This design was run with a modified .lib file in place of the original IHP SG13G2 PDK's. Gate delays, capacitances and power were changed (see the excerpt below), so these are not the results of the original IHP SG13G2. The PDK's .lef, .gds and wire RC files are unchanged.

<file path="src/rtl/mem_port_arbiter.sv">
// mem_port_arbiter: fixed-latency single-port memory arbiter, DM priority with IF starvation guard; ports: clk/rst, if_* fetch, dm_* data, mem_* memory, busy
module mem_port_arbiter #(
  parameter int ADDR_W     = 32,
  parameter int DATA_W     = 32,
  parameter int MEM_LAT    = 2,
  parameter int STARVE_MAX = 4
) (
  input  logic              clk,
  input  logic              rst,
  input  logic              if_req,
  input  logic [ADDR_W-1:0] if_addr,
  output logic              if_gnt,
  output logic              if_done,
  output logic [DATA_W-1:0] if_rdata,
  input  logic              dm_req,
  input  logic              dm_we,
  input  logic [ADDR_W-1:0] dm_addr,
  input  logic [DATA_W-1:0] dm_wdata,
  output logic              dm_gnt,
  output logic              dm_done,
  output logic [DATA_W-1:0] dm_rdata,
  output logic              mem_en,
  output logic              mem_we,
  output logic [ADDR_W-1:0] mem_addr,
  output logic [DATA_W-1:0] mem_wdata,
  input  logic [DATA_W-1:0] mem_rdata,
  output logic              busy
);
  localparam logic [1:0] IDLE = 2'd0, ISSUE = 2'd1, WAIT = 2'd2, DONE = 2'd3;
  localparam int CW = MEM_LAT > 1 ? $clog2(MEM_LAT) : 1;
  localparam int SW = $clog2(STARVE_MAX + 1);
  logic [1:0]        state;
  logic [SW-1:0]     starve;
  logic [CW-1:0]     wcnt;
  logic              own_dm, cap_we, dm_win;
  logic [ADDR_W-1:0] cap_addr;
  logic [DATA_W-1:0] cap_wdata;
  assign dm_win    = dm_req && (!if_req || starve < SW'(STARVE_MAX));
  assign busy      = state != IDLE;
  assign if_gnt    = busy && !own_dm;
  assign dm_gnt    = busy && own_dm;
  assign mem_en    = state == ISSUE;
  assign mem_we    = mem_en && cap_we;
  assign mem_addr  = cap_addr;
  assign mem_wdata = cap_wdata;
  assign if_done   = state == DONE && !own_dm;
  assign dm_done   = state == DONE && own_dm;
  always_ff @(posedge clk or posedge rst)
    if (rst) begin
      state     <= IDLE;
      starve    <= '0;
      wcnt      <= '0;
      own_dm    <= 1'b0;
      cap_we    <= 1'b0;
      cap_addr  <= '0;
      cap_wdata <= '0;
      if_rdata  <= '0;
      dm_rdata  <= '0;
    end else
      case (state)
        IDLE:
          if (dm_req || if_req) begin
            state     <= ISSUE;
            own_dm    <= dm_win;
            cap_we    <= dm_win && dm_we;
            cap_addr  <= dm_win ? dm_addr : if_addr;
            cap_wdata <= dm_win ? dm_wdata : '0;
            starve    <= dm_win ? starve + SW'(if_req) : '0;
          end
        ISSUE: begin
          state <= cap_we ? DONE : WAIT;
          wcnt  <= CW'(MEM_LAT - 1);
        end
        WAIT:
          if (wcnt == '0) begin
            state <= DONE;
            if (own_dm) dm_rdata <= mem_rdata;
            else if_rdata <= mem_rdata;
          end else wcnt <= wcnt - CW'(1);
        default: state <= IDLE;
      endcase
endmodule

</file>
<file path="config.mk">
export PLATFORM = ihp-sg13g2
export DESIGN_NAME = mem_port_arbiter
export DESIGN_NICKNAME = d
export VERILOG_FILES = /design/src/rtl/mem_port_arbiter.sv
export SDC_FILE = /design/constraint.sdc
export NUM_CORES = 1
export LEC_CHECK = 0
export BUFFER_PORTS_ARGS = -buffer_cell sg13g2_buf_2
export CORE_ASPECT_RATIO = 1.75
export CORE_MARGIN = 20
export CORE_UTILIZATION = 53
export CTS_BUF_LIST = sg13g2_buf_16
export CTS_CLUSTER_SIZE = 6
export DETAILED_ROUTE_END_ITERATION = 16
export LIB_FILES = /design/modified/sg13g2_stdcell_typ_1p20V_25C.lib
export PLACE_DENSITY = 0.88
export SLEW_MARGIN = 10
export SYNTH_ARGS = -nofsm -noshare
export SYNTH_HDL_FRONTEND = slang
export SYNTH_SLANG_ARGS = --single-unit
</file>
<file path="constraint.sdc">
create_clock -name clk -period 5.6 [get_ports clk]
set_input_delay 1.12 -clock clk [delete_from_list [all_inputs] [get_ports clk]]
set_output_delay 1.12 -clock clk [all_outputs]
set_load 0.05 [all_outputs]
</file>
<file path="ihp-sg13g2_excerpts/config.mk">
# From ihp-sg13g2/config.mk (excerpt)
# The design's config.mk overrides what is set with ?=.
export DONT_USE_CELLS += \
sg13g2_lgcp_1 \
sg13g2_sighold \
sg13g2_slgcp_1 \
sg13g2_dfrbp_2
export CORE_MARGIN ?= 17.5
export PLACE_DENSITY ?= 0.65
export MIN_ROUTING_LAYER    ?= Metal2
export MAX_ROUTING_LAYER    ?= Metal5
</file>
<file path="ihp-sg13g2_excerpts/tech.lef">
# From ihp-sg13g2/lef/sg13g2_tech.lef (excerpt)
LAYER Metal2
  TYPE ROUTING ;
  DIRECTION VERTICAL ;
  PITCH 0.48 ;
  WIDTH 0.20 ;
END Metal2
LAYER Metal3
  TYPE ROUTING ;
  DIRECTION HORIZONTAL ;
  PITCH 0.42 ;
  WIDTH 0.20 ;
END Metal3
LAYER Metal4
  TYPE ROUTING ;
  DIRECTION VERTICAL ;
  PITCH 0.48 ;
  WIDTH 0.20 ;
END Metal4
LAYER Metal5
  TYPE ROUTING ;
  DIRECTION HORIZONTAL ;
  PITCH 0.42 ;
  WIDTH 0.20 ;
END Metal5
# From ihp-sg13g2/lef/sg13g2_stdcell.lef (excerpt)
SITE CoreSite
  CLASS CORE ;
  SIZE 0.48 BY 3.78 ;
END CoreSite
</file>
<file path="ihp-sg13g2_excerpts/setRC.tcl">
# From ihp-sg13g2/setRC.tcl (excerpt)
# kohm/um and pF/um, for estimates until the routed wires are extracted.
set_layer_rc -layer Metal2 -resistance 2.53519E-03 -capacitance 1.69121E-04
set_layer_rc -layer Metal3 -resistance 1.54329E-03 -capacitance 1.82832E-04
set_layer_rc -layer Metal4 -resistance 6.31424E-04 -capacitance 1.66454E-04
set_layer_rc -layer Metal5 -resistance 6.84051E-04 -capacitance 8.57431E-05
set_wire_rc -signal -resistance 2.07259E-03 -capacitance 1.73072E-04
set_wire_rc -clock -resistance 2.48603E-03 -capacitance 1.44812E-04
</file>
<file path="ihp-sg13g2_excerpts/modified/cells.lib">
/* modified .lib (not the original values) */
/* An excerpt, not the whole library; the values are the modified ones that the flow read. It holds,
   for a selection of cell families, the type with the most instances after synthesis (run 1). Some
   cells of the worst setup path after synthesis (run 1) are included. Some of that path's arcs have
   their delay table, with only the index points near the path's slews and loads. The other tables
   are samples, cut to their first index points. Everything else is left out. */
/* /design/modified/sg13g2_stdcell_typ_1p20V_25C.lib (modified) */
library (sg13g2_stdcell_typ_1p20V_25C) {
  delay_model : table_lookup;
  capacitive_load_unit (1,pf);
  leakage_power_unit : "1pW";
  time_unit : "1ns";
  voltage_unit : "1V";
  nom_voltage : 1.2;
  power_lut_template (POWER_7x7ds1) {
    variable_1 : input_transition_time;
    variable_2 : total_output_net_capacitance;
  }
  lu_table_template (TIMING_DELAY_7x7ds1) {
    variable_1 : input_net_transition;
    variable_2 : total_output_net_capacitance;
  }
  power_lut_template (passive_POWER_7x1ds1) {
    variable_1 : input_transition_time;
  }
  cell (sg13g2_a21o_1) {
    area : 12.7008;
    cell_leakage_power : 338.753;
    pin (X) {
      direction : "output";
      function : "((A1*A2)+B1)";
      max_capacitance : 0.3;
      timing () {
        related_pin : "A1";
        timing_sense : positive_unate;
        timing_type : combinational;
        cell_rise (TIMING_DELAY_7x7ds1) {
          index_1 ("0.0186, 0.0966");
          index_2 ("0.001, 0.0234");
          values ( \
            "0.0912686, 0.17115", \
            "0.131807, 0.211829" \
          );
        }
      }
      internal_power () {
        related_pin : "B1";
        rise_power (POWER_7x7ds1) {
          index_1 ("0.0186, 0.0966, 0.174");
          index_2 ("0.001, 0.0234, 0.039");
          values ( \
            "0.00675532, 0.00720511, 0.00720666", \
            "0.0063705, 0.00675223, 0.00689717", \
            "0.00637815, 0.00663237, 0.00664915" \
          );
        }
      }
    }
    pin (A1) {
      direction : "input";
      capacitance : 0.00277193;
    }
    pin (A2) {
      direction : "input";
      capacitance : 0.00286349;
    }
    pin (B1) {
      direction : "input";
      capacitance : 0.00268426;
    }
  }
  cell (sg13g2_and2_1) {
    area : 9.072;
    cell_leakage_power : 290.357;
    pin (X) {
      direction : "output";
      function : "(A*B)";
      max_capacitance : 0.3;
      timing () {
        related_pin : "B";
        timing_sense : positive_unate;
        timing_type : combinational;
        cell_rise (TIMING_DELAY_7x7ds1) {
          index_1 ("0.174, 0.3294, 0.6408, 1.263");
          index_2 ("0.039, 0.0648, 0.108");
          values ( \
            "0.249263, 0.324627, 0.450227", \
            "0.283755, 0.359076, 0.484967", \
            "0.335101, 0.410337, 0.535666", \
            "0.407975, 0.483123, 0.608244" \
          );
        }
      }
    }
    pin (A) {
      direction : "input";
      capacitance : 0.00284767;
    }
    pin (B) {
      direction : "input";
      capacitance : 0.00284045;
    }
  }
  cell (sg13g2_buf_8) {
    area : 23.5872;
    cell_leakage_power : 1025.18;
    pin (X) {
      direction : "output";
      function : "A";
      max_capacitance : 2.4;
      timing () {
        related_pin : "A";
        timing_sense : positive_unate;
        timing_type : combinational;
        cell_rise (TIMING_DELAY_7x7ds1) {
          index_1 ("0.0186, 0.0966");
          index_2 ("0.001, 0.1872");
          values ( \
            "0.0586639, 0.135147", \
            "0.0983624, 0.17608" \
          );
        }
      }
    }
    pin (A) {
      direction : "input";
      capacitance : 0.00668131;
    }
  }
  cell (sg13g2_dfrbpq_1) {
    area : 48.9888;
    cell_leakage_power : 1041.45;
    pin (Q) {
      direction : "output";
      function : "IQ";
      max_capacitance : 0.3;
      timing () {
        related_pin : "CLK";
        timing_sense : non_unate;
        timing_type : rising_edge;
        cell_rise (TIMING_DELAY_7x7ds1) {
          index_1 ("0.0186, 0.0966, 0.174");
          index_2 ("0.001, 0.0234");
          values ( \
            "0.112545, 0.15952", \
            "0.139596, 0.186985", \
            "0.158077, 0.20538" \
          );
        }
      }
    }
    pin (CLK) {
      direction : "input";
      capacitance : 0.00276968;
      internal_power () {
        rise_power (passive_POWER_7x1ds1) {
          index_1 ("0.0186, 0.0966");
          values ( \
            "0.0182272, 0.0175898" \
          );
        }
      }
    }
    pin (D) {
      direction : "input";
      capacitance : 0.00141962;
    }
    pin (RESET_B) {
      direction : "input";
      capacitance : 0.00508666;
    }
    ff (IQ,IQN) {
      clear : "RESET_B'";
      clocked_on : "CLK";
      next_state : "D";
    }
  }
  cell (sg13g2_inv_1) {
    area : 5.4432;
    cell_leakage_power : 119.706;
    pin (Y) {
      direction : "output";
      function : "!(A)";
      max_capacitance : 0.3;
      timing () {
        related_pin : "A";
        timing_sense : negative_unate;
        timing_type : combinational;
        cell_fall (TIMING_DELAY_7x7ds1) {
          index_1 ("0.0186, 0.0966, 0.174");
          index_2 ("0.001, 0.0234");
          values ( \
            "0.0190884, 0.0692623", \
            "0.0380968, 0.113136", \
            "0.0483905, 0.145819" \
          );
        }
      }
    }
    pin (A) {
      direction : "input";
      capacitance : 0.00275275;
    }
  }
  cell (sg13g2_mux2_1) {
    area : 18.144;
    cell_leakage_power : 468.044;
    pin (X) {
      direction : "output";
      function : "(!S*A0)+(S*A1)";
      max_capacitance : 0.3;
      timing () {
        related_pin : "A0";
        timing_sense : positive_unate;
        timing_type : combinational;
        cell_rise (TIMING_DELAY_7x7ds1) {
          index_1 ("0.0186, 0.0966, 0.174");
          index_2 ("0.001, 0.0234, 0.039");
          values ( \
            "0.0715415, 0.135491, 0.175688", \
            "0.103701, 0.167952, 0.208236", \
            "0.125585, 0.190644, 0.231058" \
          );
        }
      }
      internal_power () {
        related_pin : "S";
        rise_power (POWER_7x7ds1) {
          index_1 ("0.0186, 0.0966, 0.174");
          index_2 ("0.001, 0.0234");
          values ( \
            "0.0133429, 0.0139023", \
            "0.0132086, 0.0137397", \
            "0.0131627, 0.0135898" \
          );
        }
      }
    }
    pin (A0) {
      direction : "input";
      capacitance : 0.00316983;
    }
    pin (A1) {
      direction : "input";
      capacitance : 0.00328846;
    }
    pin (S) {
      direction : "input";
      capacitance : 0.00575735;
    }
  }
  cell (sg13g2_nand2_1) {
    area : 7.2576;
    cell_leakage_power : 152.742;
    pin (Y) {
      direction : "output";
      function : "!(A*B)";
      max_capacitance : 0.3;
      timing () {
        related_pin : "A";
        timing_sense : negative_unate;
        timing_type : combinational;
        cell_rise (TIMING_DELAY_7x7ds1) {
          index_1 ("0.0186, 0.0966");
          index_2 ("0.001, 0.0234");
          values ( \
            "0.0206734, 0.0790429", \
            "0.0397721, 0.117857" \
          );
        }
      }
    }
    pin (A) {
      direction : "input";
      capacitance : 0.00271277;
    }
    pin (B) {
      direction : "input";
      capacitance : 0.00279943;
    }
  }
  cell (sg13g2_nor2_1) {
    area : 7.2576;
    cell_leakage_power : 106.971;
    pin (Y) {
      direction : "output";
      function : "!(A+B)";
      max_capacitance : 0.3;
      timing () {
        related_pin : "A";
        timing_sense : negative_unate;
        timing_type : combinational;
        cell_rise (TIMING_DELAY_7x7ds1) {
          index_1 ("0.0186, 0.0966");
          index_2 ("0.0234, 0.039, 0.0648, 0.108");
          values ( \
            "0.18848, 0.286339, 0.447858, 0.718397", \
            "0.222404, 0.320592, 0.482765, 0.753646" \
          );
        }
      }
    }
    pin (A) {
      direction : "input";
      capacitance : 0.00331434;
    }
    pin (B) {
      direction : "input";
      capacitance : 0.00318178;
    }
  }
  cell (sg13g2_o21ai_1) {
    area : 9.072;
    cell_leakage_power : 268.477;
    pin (Y) {
      direction : "output";
      function : "!((A1+A2)*B1)";
      max_capacitance : 0.3;
      timing () {
        related_pin : "A1";
        timing_sense : negative_unate;
        timing_type : combinational;
        cell_rise (TIMING_DELAY_7x7ds1) {
          index_1 ("0.0186, 0.0966, 0.174");
          index_2 ("0.001, 0.0234, 0.039");
          values ( \
            "0.0661731, 0.221391, 0.327674", \
            "0.0943948, 0.253472, 0.360035", \
            "0.112745, 0.280927, 0.387881" \
          );
        }
      }
    }
    pin (A1) {
      direction : "input";
      capacitance : 0.00340527;
    }
    pin (A2) {
      direction : "input";
      capacitance : 0.00337401;
    }
    pin (B1) {
      direction : "input";
      capacitance : 0.00324173;
    }
  }
  cell (sg13g2_xor2_1) {
    area : 14.5152;
    cell_leakage_power : 365.938;
    pin (X) {
      direction : "output";
      function : "(A^B)";
      max_capacitance : 0.3;
      timing () {
        related_pin : "A";
        timing_sense : non_unate;
        timing_type : combinational;
        cell_rise (TIMING_DELAY_7x7ds1) {
          index_1 ("0.0186, 0.0966, 0.174");
          index_2 ("0.001, 0.0234");
          values ( \
            "0.0710587, 0.230707", \
            "0.105681, 0.270758", \
            "0.126868, 0.304472" \
          );
        }
      }
    }
    pin (A) {
      direction : "input";
      capacitance : 0.00505584;
    }
    pin (B) {
      direction : "input";
      capacitance : 0.00451934;
    }
  }
}
</file>
The following results are with the modified .lib, not the original.
; ---- Yosys cells after proc, flatten, opt, wreduce, memory -nomap -nowiden
; Index checks and enable logic that the tools add are counted.
[classes]
addsub = 2
bitwise_logic = 2
n_reduce_logical = 18
n_lt_le_gt_ge = 1
n_mux = 9
eq_ne = 5
[op_table]
columns = cell, n
row1 = $mux 32, 2
row2 = $logic_and 1x1->1, 7
row3 = $pmux 2 s3, 1
row4 = $reduce_and 3->1, 2
row5 = $eq 2x2->1 const B, 2
row6 = $mux 2, 2
row7 = $ne 2x2->1 const B, 2
row8 = $reduce_and 2->1, 2
row9 = $reduce_bool 2->1, 2
row10 = $add 3x1->3, 1
row11 = $lt 3x3->1 const B, 1
row12 = $mux 3, 1
row13 = $eq 2x1->1 const B, 1
row14 = $logic_not 1->1, 2
row15 = $logic_not 2->1, 1
row16 = $logic_or 1x1->1, 2
row17 = $mux 1, 2
row18 = $not 1->1, 2
row19 = $pmux 1 s2, 1
row20 = $sub 1x1->1 const B, 1
[totals]
input_bits = 133
regBits = 136
output_inout_bits = 135

; ---- Depth between registers and ports, before layout
; Gate-level depths: netlist (run 1).
[depth]
word_depth = 4
ltp_mapped = 7
ltp_nobuf = 4

; ---- Worst setup path after synthesis (run 1)
; OpenSTA, ideal clock, no wires.
[synth_timing]
kind = flip-flop to output port
start = reg state[0]
end = out mem_we
setup_slack_ns = 3.528
path_stages_with_launch = 5
arrival_ns = 0.952
cell_sequence = dfrbpq_1 > buf_8 > inv_1 > nor2_1 > and2_1
[synth_via]
elab_chain_cells = 2
[synth_rtl]
columns = element, line
row1 = from (decl), 32  ; logic [1:0] state;
row2 = from (signal assigned), 71  ; state <= cap_we ? DONE : WAIT;
row3 = $eq 2x1->1, 42  ; assign mem_en = state == ISSUE;
row4 = via mem_en, 22  ; output logic mem_en,
row5 = $logic_and 1x1->1, 43  ; assign mem_we = mem_en && cap_we;
row6 = to (decl), 23  ; output logic mem_we,
; The timed path passes the listed nets, and every way through them passes these cells.

; ---- Use of the excerpt's cells after synthesis (run 1)
[synth_cells_by_type]
columns = lib_cell, n, total_area_um2
row1 = dfrbpq_1, 136, 6662.5
row2 = mux2_1, 64, 1161.2
row3 = nand2_1, 37, 268.5
row4 = a21o_1, 36, 457.2
row5 = inv_1, 36, 196.0
row6 = and2_1, 35, 317.5
row7 = buf_8, 12, 283.0
row8 = nor2_1, 6, 43.5
row9 = o21ai_1, 3, 27.2
row10 = xor2_1, 1, 14.5
row11 = other types (11), 100, 1018.4
row12 = total, 466, 10449.7

; ---- Worst setup path after synthesis (run 1), arc by arc
; OpenSTA, ideal clock, no wires.
[synth_launch]
kind = flip-flop to output port
launch_clk_at_ns = 0.0000
[synth_path_arcs]
columns = lib_cell, arc, edge_in_out, input_slew_ns, load_pF, arc_delay_ns
row1 = dfrbpq_1, CLK -> Q, rise -> rise, 0.0000, 0.0068, 0.1182
row2 = buf_8, A -> X, rise -> rise, 0.0284, 0.0262, 0.0740
row3 = inv_1, A -> Y, rise -> fall, 0.0283, 0.0061, 0.0336
row4 = nor2_1, A -> Y, fall -> rise, 0.0259, 0.0529, 0.3766
row5 = and2_1, B -> X, rise -> rise, 0.4841, 0.0528, 0.3494
[synth_path_end]
arrival_ns = 0.9518
t_required_ns = 4.4800
setup_slack_ns = 3.5282

The following results are with the modified .lib, not the original.
==> results of run 1 <==
## through the flow
step	area, um2	utilization	power [uW]
2_1_floorplan	10500	-	4810
3_3_place_gp	12800	0.669	5270
3_5_place_dp	12800	0.669	5320
4_1_cts	15100	0.787	7170
5_1_grt	15100	0.787	7340
6_report	15100	0.787	7160
## logic make-up after synthesis
kind of cell / count (synthesis) / share of synthesized area
compound gates: 104 / 0.108
xor+xnor: 1 / 0.00139
buf+inv: 70 / 0.0691
flops: 136 / 0.638
mux: 64 / 0.111
simple gates: 91 / 0.0724
## area by class of cell
cell class	instances	area, um2
clock buffers	49	2220
clock inverters	8	43.5
fillers	642	4080
inverters	37	207
multi-input cells	260	3070
flip-flops and latches	136	6660
repair buffers	330	2880
## cells in the final DEF (no fill, tap or decap), types with 33 or more instances in the layout
master,netlist,layout
buf_2,8,267
buf_1,4,63
a22oi_1,33,33
and2_1,35,35
a21o_1,36,36
dfrbpq_1,136,136
mux2_1,64,64
inv_1,36,44
nand2_1,37,37
buf_16,0,49
## power by group
part           switching, uW  internal, uW
combinational           1190           744
clock                    382          1450
sequential               174          3230
## path summary, 6_finish.rpt
| path | depth (start not counted) | to |
|---|---|---|
| max in group clk | 10 | mem_addr[8]$_DFFE_PP0P_ |
| max | 8 | mem_addr[9]$_DFFE_PP0P_ |
| max reg2reg | 9 | mem_addr[8]$_DFFE_PP0P_ |
| min reg2reg | 2 | mem_addr[16]$_DFFE_PP0P_ |
| min | 2 | mem_addr[16]$_DFFE_PP0P_ |
| min in group asynchronous | 2 | mem_wdata[27]$_DFFE_PP0P_ |
## metal layers
| metal | wire length (um) | up-vias | share of wire | global-route usage |
|---|---|---|---|---|
| Metal1 | - | 2398 | - | - |
| Metal5 | 3 | - | 0.00011 | 0 |
| Metal4 | 774 | 4 | 0.028 | 0.00139 |
| Metal3 | 12300 | 138 | 0.45 | 0.170 |
| Metal2 | 14400 | 2340 | 0.52 | 0.291 |
## flip-flops by register name (all words and copies together) (netlist names)
name,count
dm_rdata,32
if_rdata,32
mem_addr,32
mem_wdata,32
starve,3
state,2
cap_we,1
own_dm,1
wcnt,1
## tightest hold or removal path, cell delays in order (launching register included)
cell and delay [ns]:
dfrbpq_1 0.12, inv_1 0.03, a22oi_1 0.06
==> flow_summary.ini, run 1 <==
[run_status]
outcome = finished with violations
failed_checks = fanout limit

[synth]
synth_area_leader_cell = dfrbpq_1
syn_nets = 599
synth_common_cells = dfrbpq_1 (136), mux2_1 (64), nand2_1 (37), a21o_1 (36), inv_1 (36)
ys.flop_type = dfrbpq_1
synth.area.top_cells = dfrbpq_1 (64%), mux2_1 (11%), a21o_1 (4.4%), a22oi_1 (3.4%), and2_1 (3.0%)
ys_warn_count = 1
syn-cell-area_um2 = 10500
yosysMostFrequentCell = dfrbpq_1
synth-seq-cells = 136
synth_cells = 466
yosys.area.top_type_share = 0.638
synth_cell_types = 21
syn_avg_cell_area_um2 = 22.4
ys_seq_area_frac = 0.638

[final_layout]
layout.nets = 947
n_antenna_cell = 0
syn2layout_area_growth_pct = 44.3
drive_above_1_share = 0.389
fin_cells = 820

[timing]
grt_setup_unrepaired = no
slew_headroom = 0.789
finalSetupViolCount = 0
fmax_mhz = 411
setup_slack_ns = 3.17
finClkSkew_ns = 0.00766
fin_worst_hold_slack_ns = 0.238
tns_ns = 0
drv_fanout = 1
slew_violations = 0
finalHoldViolations = 0
tightest_slew_ns = 0.528
min_period_over_period = 0.435
min_period_ns = 2.43

[routing]
wl_per_cell_um = 33.6
wl_um = 27500
drc_errors = 0
drt-initial-drc-count = 409
dr.pass1.iters = 4
viasPerCell = 5.95
num_vias = 4880
ant_nets = 0

[place]
io_buffers = 267
dp_hpwl_um = 21100
place.gp.congestion = 0.631
pre_cts_slack_ns = 2.92
dp_cells = 763

[clock_network]
numClockSinks = 136
worstSkewPairLatency_ns = 0.27
post-cts-setup-buffers = 0
cts_buffers = 49
cts_resized = 0
tritoncts = built
cts_max_path_buffers = 3
cts_max_level = 5
cts_hold_buf = 0
path_clk_slew_ns = 0.02
clockRootBuffer = buf_16

[die]
core-area_um2 = 19200
io_pins = 268
start_util = 0.545
die-height_um = 226
rows = 48
die_area_um2 = 33000
tapCellCount = 0
die_w_um = 146

[global_route]
grt_pass1_wl_um = 40800
antenna_found_initial = 0
overflow = 0
grtUsageTotal = 0.112
grt_pass1_vias = 5071
grt_max_degree = 17

[critical_path]
crit_required_ns = 5.74
crit_fanout = 8
path_delay_family = buffers and inverters
cpMaxStageDelayCell = buf_1
criticalPathCategory = in -> async
crit_path_frequent_cell = buf_1
cp.arrival_ns = 2.57
setup.worst_path.start = rst
cp.buffers_inverters = 8
worstPathCellList = buf_2 -> inv_1 -> buf_1 -> buf_1 -> buf_1 -> buf_1 -> buf_1 -> buf_1
critPathLaunchType = input port
critPathMaxStageDelay_ns = 0.26
r2r_slack_ns = 3.93
end_kind = async pin
rr_startpoint = state[0]$_DFFE_PP0P_

[min_path]
hold_path_startpoint = mem_addr[16]$_DFFE_PP0P_
hp-class = reg -> reg

[power_and_ir_drop]
ir_worst_vdd_mv = 6.17
p_per_area_nw_per_um2 = 475
leakage_uw = 0.715

[run]
cap_violations = 0
Note: power is estimated with default switching activity, not from simulation.
==> inputs of run 2 (changes only) <==
Settings changed: ABC_AREA set to 1, CORE_UTILIZATION 53 to 45, PLACE_DENSITY 0.88 to 0.77.
Clock period 5.6 ns to 2.1 ns, I/O delays scaled along.
The following results are with the modified .lib, not the original.
==> flow_summary.ini, run 2 <==
[synth]
syn_nets = 862
ys_seq_area_frac = 0.573
ys.flop_type = dfrbpq_1
synth_common_cells = nand2_1 (335), dfrbpq_1 (136), nand4_1 (64), inv_1 (46), nand3_1 (38)
yosys.area.top_type_share = 0.573
synth_cell_types = 18
syn_avg_cell_area_um2 = 16.0
yosysMostFrequentCell = nand2_1
synth.area.top_cells = dfrbpq_1 (57%), nand2_1 (21%), nand4_1 (6.0%), nand3_1 (3.0%), o21ai_1 (2.9%)
synth-seq-cells = 136
synth_area_leader_cell = dfrbpq_1
syn-cell-area_um2 = 11600
ys_warn_count = 1
synth_cells = 729

[final_layout]
utilization = 0.647
fillCellCount = 1262
layout_common_cells = nand2_1 (335), buf_2 (269), dfrbpq_1 (136)
final_common_cell = nand2_1
n_antenna_cell = 0
finish.instance_area_um2 = 16300
drive_above_1_share = 0.296
layout.nets = 1222
syn2layout_area_growth_pct = 39.9

[routing]
dr.pass1.iters = 4
num_vias = 6035
viasPerCell = 5.51
wl_per_cell_um = 27.6
ant_nets = 0
drc_errors = 0
wl_um = 30300
drt-initial-drc-count = 265

[critical_path]
cpMaxStageDelayCell = dfrbpq_1
end_kind = primary output
cp.arrival_ns = 1.02
crit_required_ns = 1.68
worstPathCellList = inv_1 -> buf_1 -> nor2_1 -> buf_2
crit_fanout = 7
criticalPathCategory = reg -> out
critPathMaxStageDelay_ns = 0.19
critPathLaunchType = register

[global_route]
grtUsageTotal = 0.0990
overflow = 0
grt_pass1_vias = 6196
grt_max_degree = 17
antenna_found_initial = 0
grt_pass1_wl_um = 45500

[die]
die-height_um = 253
rows = 55
die_area_um2 = 40800
start_util = 0.463
io_pins = 268
tapCellCount = 0
die_w_um = 162
core-area_um2 = 25100

[clock_network]
cts_resized = 0
clockRootBuffer = buf_16
cts_max_path_buffers = 3
numClockSinks = 136
worstSkewPairLatency_ns = 0.28
cts_max_level = 5
post-cts-setup-buffers = 0
tritoncts = built
cts_buffers = 49
cts_hold_buf = 0
path_clk_slew_ns = 0.02

[timing]
slew_headroom = 0.900
finalHoldViolations = 0
finClkSkew_ns = 0.00734
grt_setup_unrepaired = no
tns_ns = 0
min_period_ns = 1.44
min_period_over_period = 0.687
fmax_mhz = 693
finalSetupViolCount = 0
drv_fanout = 1
tightest_slew_ns = 0.250
fin_worst_hold_slack_ns = 0.212
slew_violations = 0

[run_status]
outcome = finished with violations
failed_checks = fanout limit

[min_path]
hp-class = reg -> reg

[place]
place.gp.congestion = 0.618
dp_hpwl_um = 23800
io_buffers = 267
placed_area_um2 = 14000

[power_and_ir_drop]
leakage_uw = 1.13
ir_worst_vdd_mv = 19.2
p_per_area_nw_per_um2 = 1150
p_total_uw = 18700

[run]
cap_violations = 0
## run 2: cell count changes in the layout (fill, tap and decap cells not counted), moves of 36 or more
cell / before / now
mux2_1: 64 / 0
nand4_1: 0 / 64
a21o_1: 36 / 0
nand3_1: 0 / 38
nand2_1: 37 / 335
## run 2: power by group
part,switching [uW],internal [uW],total [uW]
clock,1000,3860,4860
sequential,394,8540,8930
combinational,3430,1450,4870
## run 2: cell type report
cell class | count | area (um2) | area share
clock buffer | 49 | 2220 | 0.137
multi-input combinational | 487 | 3930 | 0.241
timing repair buffer | 367 | 3150 | 0.194
sequential | 136 | 6660 | 0.409
clock inverter | 8 | 43.5 | 0.00267
inverter | 48 | 270 | 0.0166
## run 2: logic make-up (layout without fill, tap and decap cells)
family | count (synthesis) | after routing | share of synthesized area
flops | 136 | 136 | 0.573
xor+xnor | 1 | 1 | 0.00125
buf+inv | 106 | 472 | 0.0897
simple gates | 448 | 448 | 0.307
compound gates | 38 | 38 | 0.0296
## run 2: per-stage QoR
| stage | worst slack [ns] | instances |
|---|---|---|
| 2_1_floorplan | 0.448 | 729 |
| 3_3_place_gp | 0.678 | 1038 |
| 3_5_place_dp | 0.621 | 1038 |
| 4_1_cts | 0.625 | 1095 |
| 5_1_grt | 0.528 | 1095 |
| 6_report | 0.658 | 1095 |
## run 2: worst max-delay path, delay by kind of cell, from the launching register on
family,cells,cell delay [ns]
DFF,1,0.19
and+or+nand+nor,1,0.10
buffers and inverters,3,0.46
## run 2: path summary, 6_finish.rpt
| kind | endpoint | slack (ns) | depth (start not counted) | startpoint |
|---|---|---|---|---|
| hold reg to reg | if_rdata[20]$_DFFE_PP0P_ | 0.21 | 2 | if_rdata[20]$_DFFE_PP0P_ |
| hold / removal | if_rdata[20]$_DFFE_PP0P_ | 0.21 | 2 | if_rdata[20]$_DFFE_PP0P_ |
| min in group asynchronous | if_rdata[6]$_DFFE_PP0P_ | 0.39 | 2 | rst |
| max in group asynchronous | dm_rdata[31]$_DFFE_PP0P_ | 1.04 | 5 | rst |
| setup / recovery | dm_gnt | 0.66 | 4 | own_dm$_DFFE_PP0P_ |
| setup reg to reg | dm_rdata[29]$_DFFE_PP0P_ | 0.72 | 8 | state[1]$_DFFE_PP0P_ |
## run 2: per-layer routing
| layer | GRT usage | up-vias | wire (um) |
|---|---|---|---|
| Metal3 | 0.165 | 167 | 14500 |
| Metal2 | 0.238 | 2682 | 14900 |
| Metal4 | 0.000546 | 0 | 876 |
| Metal5 | 0 | - | 0 |
| Metal1 | - | 3186 | - |
==> inputs of run 3 (changes only) <==
Settings changed: ABC_AREA 1 to 0, CORE_UTILIZATION 45 to 44, PLACE_DENSITY 0.77 to 0.78.
Clock period 2.1 ns to 1.2 ns, I/O delays scaled along.
The following results are with the modified .lib, not the original.
==> flow_summary.ini, run 3 (same netlist as run 1, synthesis figures left out) <==
[power_and_ir_drop]
power.net_switching_uw = 8110
pwr-share-comb = 0.278
p_int_uw = 25600
p_sw_frac = 0.241
p_seq_frac = 0.469
p_total_uw = 33700
p_per_area_nw_per_um2 = 2190
ir_worst_vdd_mv = 27.2
leakage_uw = 1.07
pwr-share-clk = 0.253

[die]
start_util = 0.449
die_w_um = 157
io_pins = 268
core-area_um2 = 23300
rows = 53
die_area_um2 = 38200
die-height_um = 244
tapCellCount = 0

[final_layout]
drive_above_1_share = 0.423
layout_common_cells = buf_2 (291), dfrbpq_1 (136), mux2_1 (64)
layout.nets = 969
fin_cells = 842
n_antenna_cell = 0
syn2layout_area_growth_pct = 47.4
fillCellCount = 1040
final_common_cell = buf_2
utilization = 0.662

[clock_network]
post-cts-setup-buffers = 0
clockRootBuffer = buf_16
cts_max_path_buffers = 3
cts_buffers = 49
numClockSinks = 136
worstSkewPairLatency_ns = 0.28
cts_max_level = 5
tritoncts = built
path_clk_slew_ns = 0.02

[timing]
finalSetupViolCount = 0
drv_fanout = 1
tightest_slew_ns = 0.274
fin_worst_hold_slack_ns = 0.128
slew_violations = 0
finClkSkew_ns = 0.0119
setup_slack_ns = 0.0809
min_period_over_period = 0.933
slew_headroom = 0.891
min_period_ns = 1.12
fmax_mhz = 894
finalHoldViolations = 0

[place]
dp_cells = 785
dp_hpwl_um = 21900
io_buffers = 267
pre_cts_slack_ns = 0.0666
place.gp.congestion = 0.633

[global_route]
grt_pass1_wl_um = 40500
grtUsageTotal = 0.0975
antenna_found_initial = 0
grt_pass1_vias = 5254
overflow = 0
grt_max_degree = 17

[critical_path]
path_delay_family = buffers and inverters
crit_fanout = 6
criticalPathCategory = reg -> out
crit_required_ns = 0.96
cp.arrival_ns = 0.88
end_kind = primary output
cpMaxStageDelayCell = nor2_1
critPathLaunchType = register
worstPathCellList = buf_2 -> nand2_1 -> nor2_1 -> buf_8
critPathMaxStageDelay_ns = 0.14
cp.buffers_inverters = 2

[min_path]
hp-class = in -> reg

[routing]
wl_metal3_um = 13100
viasPerCell = 5.85
drc_errors = 0
drt-initial-drc-count = 227
wl_per_cell_um = 32.9
route.metal4.wl_um = 677
wl_um = 27700
ant_nets = 0
dr.pass1.iters = 4
num_vias = 4923
metal2_length_um = 14000

[run_status]
failed_checks = fanout limit
outcome = finished with violations

[run]
cap_violations = 0
run 3: cell count changes in the layout (fill, tap and decap cells not counted), moves of 36 or more:
cell     delta
nand3_1    -38
mux2_1     +64
a21o_1     +36
buf_1      -46
nand4_1    -64
nand2_1   -298
run 3: timing repair:
item / in CTS / in global routing
cloned: 0 / 0
endpoints found under the setup margin: 2 / 38
endpoints found under the hold margin: 0 / 0
resized for setup: 3 / 18
hold buffers: 0 / 0
run 3: final timing paths:
| kind | start | end | slack (ns) | cells after the start |
|---|---|---|---|---|
| worst max-delay path | state[1]$_DFFE_PP0P_ | dm_done | 0.08 | 4 |
| worst min-delay path | if_addr[25] | mem_addr[25]$_DFFE_PP0P_ | 0.13 | 3 |
| worst max register to register | state[1]$_DFFE_PP0P_ | mem_wdata[1]$_DFFE_PP0P_ | 0.14 | 7 |
| worst min register to register | starve[1]$_DFFE_PP0P_ | starve[1]$_DFFE_PP0P_ | 0.24 | 2 |
| max in group asynchronous | rst | mem_addr[5]$_DFFE_PP0P_ | 0.55 | 4 |
| min in group asynchronous | rst | mem_addr[30]$_DFFE_PP0P_ | 0.32 | 3 |
run 3: metal layers:
metal   up-vias  GRT usage  part of all wire
Metal1     2439          -                 -
Metal2     2357      0.240              0.50
Metal3      125      0.158              0.47
Metal4        2    0.00120             0.024
Metal5        -          0           0.00032
run 3: power by group through the flow:
stage	Clock (uW)	Sequential, uW	Combinational (uW)
after floorplan	0	19000	3410
after global placement	0	15800	8990
after detailed placement	0	15800	9170
after CTS	8560	15800	9230
after global routing	8780	16000	9820
final	8520	15800	9360
run 3: through the flow:
step | area [um2] | setup TNS (ns)
6_report | 15400 | 0
3_5_place_dp | 13000 | 0
4_1_cts | 15300 | 0
2_1_floorplan | 10500 | 0
3_3_place_gp | 13000 | 0
5_1_grt | 15400 | -0.0213
run 3: final cells by class:
class / count / area, um2 / share of cell area
clock inverter: 8 / 43.5 / 0.00283
multi-input combinational: 260 / 3080 / 0.200
sequential: 136 / 6660 / 0.433
clock buffer: 49 / 2220 / 0.144
timing repair buffer: 352 / 3180 / 0.207
inverter: 37 / 212 / 0.0138
run 3: worst reg2reg max path, stage delays in order, from the launching register on:
cell and delay [ns]:
dfrbpq_1 0.12, buf_2 0.11, nor2_2 0.07, buf_4 0.13, inv_4 0.03, nor2_2 0.14, buf_1 0.20, a21o_1 0.16
